===== config.mk =====
export PLATFORM = asap7
export DESIGN_NAME = pipe_rxdet_seq
export DESIGN_NICKNAME = d
export VERILOG_FILES = /design/src/rtl/pipe_pkg.sv /design/src/rtl/pipe_timer.sv /design/src/rtl/pipe_rxdet_seq.sv
export SDC_FILE = /design/constraint.sdc
export NUM_CORES = 1
export LEC_CHECK = 0
export BUFFER_PORTS_ARGS = -buffer_cell BUFx2_ASAP7_75t_R
export CAP_MARGIN = 20
export CORE_UTILIZATION = 66
export CORNER = WC
export DETAILED_ROUTE_END_ITERATION = 7
export PLACE_DENSITY = 0.95
export SETUP_SLACK_MARGIN = 30.0
export SYNTH_ARGS = -nofsm -noshare
export SYNTH_HDL_FRONTEND = slang
export SYNTH_HIERARCHICAL = 1
export SYNTH_MINIMUM_KEEP_SIZE = 0
export SYNTH_SLANG_ARGS = --single-unit

===== constraint.sdc =====
# times in ps, capacitances in fF
create_clock -name PCLK -period 1760 [get_ports PCLK]
set_input_delay 88 -clock PCLK [delete_from_list [all_inputs] [get_ports PCLK]]
set_output_delay 88 -clock PCLK [all_outputs]
set_load 1 [all_outputs]

===== src/rtl/pipe_pkg.sv =====
//------------------------------------------------------------------------------
// Module : pipe_pkg
// Brief  : PIPE power-state and RxStatus codes, plus the receiver-detect state
//          encoding shared with the LTSSM debug mux.
// Rev    : 1.0  initial release
//------------------------------------------------------------------------------
`timescale 1ns/1ps
`default_nettype none

package pipe_pkg;

  localparam logic [1:0] PD_P0  = 2'b00;
  localparam logic [1:0] PD_P0S = 2'b01;
  localparam logic [1:0] PD_P1  = 2'b10;
  localparam logic [1:0] PD_P2  = 2'b11;

  localparam logic [2:0] RXSTAT_RXDET = 3'b011;

  typedef enum logic [2:0] {
    ST_RST_WAIT = 3'd0,
    ST_IDLE     = 3'd1,
    ST_QUIET    = 3'd2,
    ST_DETECT   = 3'd3,
    ST_DET_END  = 3'd4,
    ST_P0_REQ   = 3'd5,
    ST_LINK_UP  = 3'd6
  } rxdet_state_t;

endpackage

`default_nettype wire


===== src/rtl/pipe_timer.sv =====
//------------------------------------------------------------------------------
// Module : pipe_timer
// Brief  : Loadable down-counter; done is high on the Nth cycle after a load of N,
//          counting the load cycle as the first.
// Rev    : 1.0  initial release
//------------------------------------------------------------------------------
`timescale 1ns/1ps
`default_nettype none

module pipe_timer #(
  parameter int CNT_W = 21
) (
  input  logic             clk,
  input  logic             rst_n,
  input  logic             load,
  input  logic [CNT_W-1:0] len,
  output logic             done
);

  localparam logic [CNT_W-1:0] c_one = {{(CNT_W-1){1'b0}}, 1'b1};

  logic [CNT_W-1:0] r_cnt;
  logic [CNT_W-1:0] w_cur;

  // The load cycle already counts as N-1, so a registered load costs no latency.
  always_comb begin
    w_cur = load ? (len - c_one) : r_cnt;
    done  = (w_cur == '0);
  end

  always_ff @(posedge clk or negedge rst_n) begin
    if (!rst_n) begin
      r_cnt <= '0;
    end else if (w_cur != '0) begin
      r_cnt <= w_cur - c_one;
    end else begin
      r_cnt <= '0;
    end
  end

endmodule

`default_nettype wire


===== src/rtl/pipe_rxdet_seq.sv =====
//------------------------------------------------------------------------------
// Module : pipe_rxdet_seq
// Brief  : Receiver-detect and power-state sequencer for the x1 ECP3 PIPE PHY:
//          Detect.Quiet -> Detect.Active -> P0 entry handshake.
// Rev    : 1.0  initial release
//------------------------------------------------------------------------------
`timescale 1ns/1ps
`default_nettype none

module pipe_rxdet_seq
  import pipe_pkg::*;
#(
  parameter int QUIET_CYCLES   = 1500000,
  parameter int TIMEOUT_CYCLES = 1024,
  parameter int CNT_W          = 21
) (
  input  logic       PCLK,
  input  logic       RESET_n,
  input  logic       link_en,
  input  logic       ffs_plol,
  input  logic       PhyStatus,
  input  logic [2:0] RxStatus_0,
  output logic [1:0] PowerDown,
  output logic       TxDetectRx_Loopback,
  output logic       TxElecIdle_0,
  output logic       rx_present,
  output logic       det_done,
  output logic       det_timeout,
  output logic [7:0] det_attempts,
  output logic [2:0] state_o
);

  localparam logic [CNT_W-1:0] c_quiet_len   = CNT_W'(QUIET_CYCLES);
  localparam logic [CNT_W-1:0] c_timeout_len = CNT_W'(TIMEOUT_CYCLES);

  rxdet_state_t     r_state;
  logic [1:0]       r_power_down;
  logic             r_tx_det;
  logic             r_tx_elec_idle;
  logic             r_rx_present;
  logic             r_det_done;
  logic             r_det_timeout;
  logic [7:0]       r_det_attempts;
  logic             r_found;
  logic             r_tmr_load;
  logic [CNT_W-1:0] r_tmr_len;
  logic             w_tmr_done;

  pipe_timer #(
    .CNT_W (CNT_W)
  ) u_timer (
    .clk   (PCLK),
    .rst_n (RESET_n),
    .load  (r_tmr_load),
    .len   (r_tmr_len),
    .done  (w_tmr_done)
  );

  always_ff @(posedge PCLK or negedge RESET_n) begin
    if (!RESET_n) begin
      r_state        <= ST_RST_WAIT;
      r_power_down   <= PD_P1;
      r_tx_det       <= 1'b0;
      r_tx_elec_idle <= 1'b1;
      r_rx_present   <= 1'b0;
      r_det_done     <= 1'b0;
      r_det_timeout  <= 1'b0;
      r_det_attempts <= 8'd0;
      r_found        <= 1'b0;
      r_tmr_load     <= 1'b0;
      r_tmr_len      <= c_quiet_len;
    end else begin
      r_det_done <= 1'b0;
      r_tmr_load <= 1'b0;
      // PLL loss of lock restarts the bring-up but keeps the diagnostics.
      if (ffs_plol && (r_state != ST_RST_WAIT)) begin
        r_state        <= ST_RST_WAIT;
        r_power_down   <= PD_P1;
        r_tx_det       <= 1'b0;
        r_tx_elec_idle <= 1'b1;
        r_rx_present   <= 1'b0;
        r_found        <= 1'b0;
      end else begin
        case (r_state)
          ST_RST_WAIT: begin
            if (!PhyStatus && !ffs_plol) r_state <= ST_IDLE;
          end
          ST_IDLE: begin
            if (link_en) begin
              r_state    <= ST_QUIET;
              r_tmr_load <= 1'b1;
              r_tmr_len  <= c_quiet_len;
            end
          end
          ST_QUIET: begin
            if (!link_en) begin
              r_state <= ST_IDLE;
            end else if (w_tmr_done) begin
              r_state    <= ST_DETECT;
              r_tx_det   <= 1'b1;
              r_tmr_load <= 1'b1;
              r_tmr_len  <= c_timeout_len;
            end
          end
          ST_DETECT: begin
            if (PhyStatus) begin
              r_found  <= (RxStatus_0 == RXSTAT_RXDET);
              r_tx_det <= 1'b0;
              r_state  <= ST_DET_END;
            end else if (w_tmr_done) begin
              r_found       <= 1'b0;
              r_tx_det      <= 1'b0;
              r_det_timeout <= 1'b1;
              r_state       <= ST_DET_END;
            end
          end
          ST_DET_END: begin
            if (!r_found && (r_det_attempts != 8'hFF)) begin
              r_det_attempts <= r_det_attempts + 8'd1;
            end
            // A link_en drop seen during DETECT takes effect here.
            if (!link_en) begin
              r_state <= ST_IDLE;
            end else if (r_found) begin
              r_state      <= ST_P0_REQ;
              r_power_down <= PD_P0;
              r_tmr_load   <= 1'b1;
              r_tmr_len    <= c_timeout_len;
            end else begin
              r_state    <= ST_QUIET;
              r_tmr_load <= 1'b1;
              r_tmr_len  <= c_quiet_len;
            end
          end
          ST_P0_REQ: begin
            if (PhyStatus) begin
              r_state      <= ST_LINK_UP;
              r_rx_present <= 1'b1;
              r_det_done   <= 1'b1;
            end else if (w_tmr_done) begin
              r_det_timeout <= 1'b1;
              r_power_down  <= PD_P1;
              if (link_en) begin
                r_state    <= ST_QUIET;
                r_tmr_load <= 1'b1;
                r_tmr_len  <= c_quiet_len;
              end else begin
                r_state <= ST_IDLE;
              end
            end
          end
          ST_LINK_UP: begin
            if (!link_en) begin
              r_state      <= ST_IDLE;
              r_power_down <= PD_P1;
              r_rx_present <= 1'b0;
            end
          end
          default: begin
            r_state <= ST_RST_WAIT;
          end
        endcase
      end
    end
  end

  assign PowerDown           = r_power_down;
  assign TxDetectRx_Loopback = r_tx_det;
  assign TxElecIdle_0        = r_tx_elec_idle;
  assign rx_present          = r_rx_present;
  assign det_done            = r_det_done;
  assign det_timeout         = r_det_timeout;
  assign det_attempts        = r_det_attempts;
  assign state_o             = r_state;

endmodule

`default_nettype wire


===== asap7_excerpts/config.mk =====
# Excerpt of asap7/config.mk
# A value set with ?= is a default, which the design's own settings replace.
export DONT_USE_CELLS          = *x1p*_ASAP7* *xp*_ASAP7*
export DONT_USE_CELLS          += SDF* ICG*
export IO_PLACER_H             ?= M4
export IO_PLACER_V             ?= M5
export PLACE_DENSITY ?= 0.60
export MIN_ROUTING_LAYER       ?= M2
export MIN_CLK_ROUTING_LAYER   ?= M4
export MAX_ROUTING_LAYER       ?= M7

===== asap7_excerpts/tech.lef =====
# Excerpt of asap7/lef/asap7_tech_1x_201209.lef
LAYER M2
  TYPE ROUTING ;
  DIRECTION HORIZONTAL ;
  WIDTH 0.018 ;
  PITCH 0.045 0.036 ;
END M2
LAYER M3
  TYPE ROUTING ;
  DIRECTION VERTICAL ;
  PITCH 0.036 ;
  WIDTH 0.018 ;
END M3
LAYER M4
  TYPE ROUTING ;
  DIRECTION HORIZONTAL ;
  PITCH 0.048 ;
  WIDTH 0.024 ;
END M4
LAYER M5
  TYPE ROUTING ;
  DIRECTION VERTICAL ;
  PITCH 0.048 ;
  WIDTH 0.024 ;
END M5
LAYER M6
  TYPE ROUTING ;
  DIRECTION HORIZONTAL ;
  PITCH 0.064 ;
  WIDTH 0.032 ;
END M6
LAYER M7
  TYPE ROUTING ;
  DIRECTION VERTICAL ;
  PITCH 0.064 ;
  WIDTH 0.032 ;
  TYPE ROUTING ;
  DIRECTION VERTICAL ;
END M7
# Excerpt of asap7/lef/asap7sc7p5t_28_R_1x_220121a.lef
SITE asap7sc7p5t
  CLASS CORE ;
  SIZE 0.054 BY 0.270 ;
END asap7sc7p5t

===== asap7_excerpts/setRC.tcl =====
# Excerpt of asap7/setRC.tcl
# kohm/um and fF/um, for estimates until the routed wires are extracted.
set_layer_rc -layer M2 -resistance 4.62311E-02 -capacitance 1.84542E-01
set_layer_rc -layer M3 -resistance 3.63251E-02 -capacitance 1.53955E-01
set_layer_rc -layer M4 -resistance 2.03083E-02 -capacitance 1.89434E-01
set_layer_rc -layer M5 -resistance 1.93005E-02 -capacitance 1.71593E-01
set_layer_rc -layer M6 -resistance 1.18619E-02 -capacitance 1.76146E-01
set_layer_rc -layer M7 -resistance 1.25311E-02 -capacitance 1.47030E-01
set_wire_rc -signal -resistance 3.23151E-02 -capacitance 1.73323E-01
set_wire_rc -clock -resistance 5.13971E-02 -capacitance 1.44549E-01

===== asap7_excerpts/cells.lib =====
/* An excerpt, not the whole library; the values are those that the flow read. It holds, for a
   selection of cell families, the type with the most instances after synthesis. Some cells of the
   worst setup path after layout are included. Some of that path's arcs have their delay table, with
   only the index points near the path's slews and loads. The other tables are samples, cut to their
   first index points. All files have the units and conditions of the first. Everything else is left
   out. */
/* asap7/lib/NLDM/asap7sc7p5t_INVBUF_RVT_SS_nldm_220122.lib.gz */
library (asap7sc7p5t_INVBUF_RVT_SS_nldm_211120) {
  delay_model : table_lookup;
  capacitive_load_unit (1,ff);
  leakage_power_unit : "1pW";
  time_unit : "1ps";
  voltage_unit : "1V";
  nom_temperature : 100;
  nom_voltage : 0.63;
  operating_conditions (PVT_0P63V_100C) {
    process : 1;
    temperature : 100;
    voltage : 0.63;
  }
  cell (INVx1_ASAP7_75t_R) {
    area : 0.04374;
    leakage_power () {
      value : 707.158;
    }
    pin (Y) {
      direction : output;
      function : "!A";
    }
    pin (A) {
      direction : input;
      capacitance : 0.578766;
    }
  }
}
/* asap7/lib/NLDM/asap7sc7p5t_OA_RVT_SS_nldm_211120.lib.gz */
library (asap7sc7p5t_OA_RVT_SS_nldm_211120) {
  lu_table_template (delay_template_7x7_x1) {
    variable_1 : input_net_transition;
    variable_2 : total_output_net_capacitance;
  }
  cell (OA21x2_ASAP7_75t_R) {
    area : 0.10206;
    leakage_power () {
      value : 2495.68;
    }
    pin (Y) {
      direction : output;
      function : "(A1 * B) + (A2 * B)";
      timing () {
        related_pin : "A2";
        timing_sense : positive_unate;
        timing_type : combinational;
        cell_rise (delay_template_7x7_x1) {
          index_1 ("20, 40, 80");
          index_2 ("1.44, 2.88, 5.76");
          values ( \
            "34.4244, 40.1702, 50.2731", \
            "40.7443, 46.4653, 56.5357", \
            "50.5105, 56.3339, 66.6191" \
          );
        }
      }
    }
    pin (A1) {
      direction : input;
      capacitance : 0.513005;
    }
    pin (A2) {
      direction : input;
      capacitance : 0.542924;
    }
    pin (B) {
      direction : input;
      capacitance : 0.531608;
    }
  }
}
/* asap7/lib/NLDM/asap7sc7p5t_SEQ_RVT_SS_nldm_220123.lib */
library (asap7sc7p5t_SEQ_RVT_SS_nldm_220123) {
  lu_table_template (delay_template_7x7) {
    variable_1 : input_net_transition;
    variable_2 : total_output_net_capacitance;
  }
  power_lut_template (passive_power_template_7x1) {
    variable_1 : input_transition_time;
  }
  cell (DFFASRHQNx1_ASAP7_75t_R) {
    area : 0.37908;
    leakage_power () {
      value : 4004.39;
    }
    pin (QN) {
      direction : output;
      function : "IQN";
      timing () {
        related_pin : "CLK";
        timing_sense : non_unate;
        timing_type : rising_edge;
        cell_fall (delay_template_7x7) {
          index_1 ("40, 80");
          index_2 ("0.72, 1.44, 2.88");
          values ( \
            "92.7843, 102.134, 116.347", \
            "103.8, 113.186, 127.4" \
          );
        }
      }
    }
    pin (CLK) {
      direction : input;
      capacitance : 0.433982;
      internal_power () {
        when : "(!D * !RESETN * !SETN * !QN)";
        rise_power (passive_power_template_7x1) {
          index_1 ("5, 10, 20");
          values ( \
            "0.212268, 0.210696, 0.208206" \
          );
        }
      }
    }
    pin (D) {
      direction : input;
      capacitance : 0.527811;
    }
    pin (RESETN) {
      direction : input;
      capacitance : 0.704025;
    }
    pin (SETN) {
      direction : input;
      capacitance : 1.02641;
    }
    ff (IQN,IQNN) {
      clear : "!SETN";
      clocked_on : "CLK";
      next_state : "!D";
      preset : "!RESETN";
    }
  }
}
/* asap7/lib/NLDM/asap7sc7p5t_SIMPLE_RVT_SS_nldm_211120.lib.gz */
library (asap7sc7p5t_SIMPLE_RVT_SS_nldm_211120) {
  lu_table_template (delay_template_7x7_x1) {
    variable_1 : input_net_transition;
    variable_2 : total_output_net_capacitance;
  }
  cell (AND2x2_ASAP7_75t_R) {
    area : 0.08748;
    leakage_power () {
      value : 2258.46;
    }
    pin (Y) {
      direction : output;
      function : "(A * B)";
    }
    pin (A) {
      direction : input;
      capacitance : 0.447496;
    }
    pin (B) {
      direction : input;
      capacitance : 0.490388;
    }
  }
  cell (AND5x1_ASAP7_75t_R) {
    area : 0.11664;
    pin (Y) {
      direction : output;
      function : "(A * B * C * D * E)";
      timing () {
        related_pin : "C";
        timing_sense : positive_unate;
        timing_type : combinational;
        cell_fall (delay_template_7x7_x1) {
          index_1 ("20, 40");
          index_2 ("5.76, 11.52");
          values ( \
            "61.2766, 89.366", \
            "68.5565, 96.65" \
          );
        }
      }
    }
    pin (A) {
      direction : input;
      capacitance : 0.481024;
    }
    pin (B) {
      direction : input;
      capacitance : 0.433086;
    }
    pin (C) {
      direction : input;
      capacitance : 0.431762;
    }
    pin (D) {
      direction : input;
      capacitance : 0.431474;
    }
    pin (E) {
      direction : input;
      capacitance : 0.469494;
    }
  }
  cell (OR4x1_ASAP7_75t_R) {
    area : 0.10206;
    pin (Y) {
      direction : output;
      function : "(A) + (B) + (C) + (D)";
      timing () {
        related_pin : "B";
        timing_sense : positive_unate;
        timing_type : combinational;
        cell_fall (delay_template_7x7_x1) {
          index_1 ("10, 20, 40");
          index_2 ("0.72, 1.44, 2.88, 5.76");
          values ( \
            "54.46, 60.7786, 70.8689, 87.5914", \
            "56.2461, 62.5703, 72.6589, 89.3761", \
            "60.2463, 66.5584, 76.6712, 93.4106" \
          );
        }
      }
    }
    pin (A) {
      direction : input;
      capacitance : 0.553988;
    }
    pin (B) {
      direction : input;
      capacitance : 0.50988;
    }
    pin (C) {
      direction : input;
      capacitance : 0.505853;
    }
    pin (D) {
      direction : input;
      capacitance : 0.524946;
    }
  }
}

# The excerpt's cells in the synthesized netlist
synth_cell_usage:
  columns: ["cell_type", "count", "area_um2"]
  rows:
  - ["INVx1", 42, 1.837]
  - ["DFFASRHQNx1", 41, 15.542]
  - ["AND2x2", 37, 3.237]
  - ["OA21x2", 27, 2.756]
  - ["OR4x1", 17, 1.735]
  - ["AND5x1", 3, 0.350]
  - ["types not in the excerpt (35)", 235, 26.215]
  - ["total", 402, 51.672]

# Cell delays on the worst setup path of the routed design
# Loads are pin plus wire capacitance. Wire resistance can move a delay away from a plain table lookup.
layout_launch:
  path_type: "register -> register"
  launch_clock_arrival_ps: 80.3
layout_path_arcs:
  columns: ["cell_type", "arc", "edge_in_out", "wire_delay_in_ps", "in_slew_ps", "fanout", "load_cap_fF", "cell_delay_ps"]
  rows:
  - ["DFFASRHQNx1", "CLK->QN", "rise->fall", 0.0, 59.1, 2, 2.30, 115.8]
  - ["INVx2", "A->Y", "fall->rise", 0.2, 54.8, 42, 28.29, 109.4]
  - ["OR4x1", "B->Y", "rise->rise", 3.7, 219.9, 7, 6.94, 96.1]
  - ["NOR3x1", "B->Y", "rise->fall", 0.3, 109.0, 3, 2.44, 55.8]
  - ["OR4x1", "D->Y", "fall->fall", 0.1, 54.7, 3, 2.03, 75.3]
  - ["AO221x1", "A2->Y", "fall->fall", 0.1, 39.8, 2, 1.09, 54.8]
  - ["OR5x1", "B->Y", "fall->fall", 0.1, 24.9, 3, 1.88, 77.4]
  - ["OR4x1", "B->Y", "fall->fall", 0.2, 39.5, 2, 2.01, 70.3]
  - ["INVx2", "A->Y", "fall->rise", 0.3, 36.6, 5, 4.33, 29.8]
  - ["INVx1", "A->Y", "rise->fall", 0.4, 39.4, 3, 1.53, 23.8]
  - ["AND5x1", "C->Y", "fall->fall", 0.0, 25.0, 3, 1.98, 44.6]
  - ["OR4x1", "A->Y", "fall->fall", 0.1, 28.4, 4, 3.07, 71.8]
  - ["NOR2x1", "B->Y", "fall->rise", 0.2, 46.9, 3, 2.48, 35.8]
  - ["OA21x2", "A2->Y", "rise->rise", 0.2, 48.8, 1, 0.59, 39.5]
layout_path_end:
  arrival_ps: 986.3
  required_time_ps: 1816.7
  setup_slack_ps: 830.5

==> impl_metrics.ini <==
[detailed_routing]
vias = 3968
wl_m4_um = 93
drt_iter0_drc = 94
finalWirelength_um = 931
wl_m3_um = 524
highest_layer = M5
m2Wirelength_um = 289
first_pass_iters = 4
wl_per_cell_um = 1.67
viasPerCell = 7.11
post-route-drc-count = 0
ant_nets = 0

[die]
core-area_um2 = 76.0
fp.dieH_um = 10.8
fp-row-count = 32
die_x_um = 10.8
pin_count = 26
dieArea_um2 = 118
initial_core_util = 0.679

[clock_tree]
cts_made_buffers = 5
cts_buffer_depth = 2
cts_resized = 0
cts_root_buf = BUFx2
clkSlewWorstSetupHoldPaths_ps = 62
clk_latency_ps = 83
cts_setup_buffers = 0
htree_levels = 2
tritoncts = done
postCtsHoldBufs = 0
clock-sinks = 41

[power_and_ir_drop]
power_density_mw_per_mm2 = 2350
ir_worst_vdd_uv = 828
p_leak_nw = 571

[finish]
drive_gt1_frac = 0.314
n_antenna_cell = 0
final_net_count = 501
area_growth_pct = 11.7
fillCellCount = 359

[timing]
setup_ws_ps = 830
rsz0062_at_grt = no
skew_ps = 9.88
period_share = 0.528
hold_violations = 0
slew_headroom = 0.305
whs_ps = 20.4
drv_slew = 0
fin_setup_tns_ps = 0
tightestPinTransition_ps = 222
period_minus_slack_ps = 930
fmax_ghz = 1.08
setup_viol = 0

[placed_design]
port_buffers = 23
hpwl_um = 689
pre_cts_ws_ps = 852
gp_congestion = 0.559

[worst_setup_path]
critPathLaunch = r_tmr_len[18]$_DFFE_PN1P_
reg2reg_depth = 13
cp.arrival_ps = 986
cp_max_fo = 42
start_kind = flip-flop
end_kind = flip-flop
rr_startpoint = r_tmr_len[18]$_DFFE_PN1P_
critPathKind = flip-flop to flip-flop
cp_data_required_time_ps = 1817

[synth]
yosys.area.top_type = DFFASRHQNx1
synthDistinctLibCells = 41
synth-async-reset-ratio = 1.00
yosys.area.top_type_share = 0.301
yosys-top-cells-area = DFFASRHQNx1 30%, AND2x2 6.3%, OA21x2 5.3%, AO21x1 3.7%, XNOR2x2 3.7%
netlist_area_um2 = 51.7
ys_ff_latch = 41
yosysMostFrequentCell = INVx1
ys_top_cells_by_count = 42 x INVx1, 41 x DFFASRHQNx1, 37 x AND2x2
synthFlopType = DFFASRHQNx1
synth-seq-area-share = 0.301
yosysWarningCount = 33
syn_area_per_cell_um2 = 0.129
netlist_instances = 402

[global_routing]
overflow = 0
grt_use_total = 0.0960
grt_pass1_wl_um = 1540
grt_pass1_vias = 3585
grt_max_degree = 43

[job]
drv_cap = 0

[worst_hold_path]
hold_path.class = input pin to asynchronous set/reset pin

[status]
status = completed
## kinds of logic (layout without fill, tap and decap cells)
family	Yosys count	after routing	synth area share
other cells	3	84	0.00254
flops	41	41	0.301
compound gates	104	104	0.235
xor+xnor	16	16	0.0499
simple gates	171	171	0.337
buf+inv	67	78	0.0748
## area by class of cell
class	count	area (um^2)	share of cell area
timing repair buffer	26	1.90	0.0328
sequential	41	15.5	0.269
inverter	44	1.98	0.0344
multi-input combinational	291	32.1	0.557
tap	64	1.87	0.0323
clock inverter	2	0.175	0.00303
tie	84	3.67	0.0637
clock buffer	6	0.437	0.00758
## cells in the final DEF (no fill, tap or decap), drive strengths merged, types with 3 or more instances in the layout
cell type,synthesis,final
AND2,49,49
INV,44,46
TIEHI,2,42
TIELO,1,42
DFFASRHQN,41,41
BUF,23,32
OA21,27,27
AO21,22,22
AND3,19,19
OR3,19,19
OR4,17,17
NOR2,17,17
NAND2,14,14
XNOR2,13,13
OA211,12,12
OAI21,10,10
AND4,8,8
NOR3,8,8
OR5,7,7
AOI21,7,7
NAND3,6,6
AO32,5,5
OA31,4,4
OR2,4,4
AND5,3,3
AOI211,3,3
AO22,3,3
XOR2,3,3
OA33,3,3
## layer usage
metal	up-vias	global-route usage
M1	1519	-
M2	2118	0.194
M3	302	0.224
M4	29	0.0160
M5	0	0.0267
M6	0	0
M7	-	0
## report_power, final
group / total (W) / switching (W) / internal (W)
combinational: 0.0000825 / 0.0000393 / 0.0000428
sequential: 0.0000426 / 0.00000842 / 0.0000340
clock: 0.0000108 / 0.00000752 / 0.00000325
total: 0.000136 / 0.0000552 / 0.0000801
## through the flow
stage	area (um^2)	power (W)	std cells	utilization
after floorplan	55.2	0.000116	483	-
after global placement	57.1	0.000123	550	0.751
after detailed placement	57.1	0.000125	550	0.751
after CTS	57.7	0.000135	558	0.759
after global routing	57.7	0.000141	558	0.759
final	57.7	0.000136	558	0.759
## final timing paths
path	endpoint	slack, ps
max	state_o[0]$_DFFE_PN0P_	830
min	det_attempts[5]$_DFFE_PN0P_	20
max reg2reg	state_o[0]$_DFFE_PN0P_	830
min reg2reg	det_timeout$_DFFE_PN0P_	80
max in group asynchronous	r_tmr_len[18]$_DFFE_PN1P_	1545
min in group PCLK	det_timeout$_DFFE_PN0P_	43
## critical path, stage by stage, from the launching register on
cell         delay, ps
DFFASRHQNx1        116
INVx2              109
OR4x1               96
NOR3x1              56
OR4x1               75
AO221x1             55
OR5x1               77
OR4x1               70
INVx2               30
INVx1               24
AND5x1              45
OR4x1               72
NOR2x1              36
OA21x2              40
## flip-flops by register name (all words and copies together) (netlist names)
register / count
det_attempts: 8
PowerDown: 1
det_done: 1
state_o: 3
r_tmr_len: 2
det_timeout: 1
rx_present: 1
TxDetectRx_Loopback: 1
r_tmr_load: 1
r_found: 1
u_timer/r_cnt: 21
Note: power is estimated with default switching activity, not from simulation.
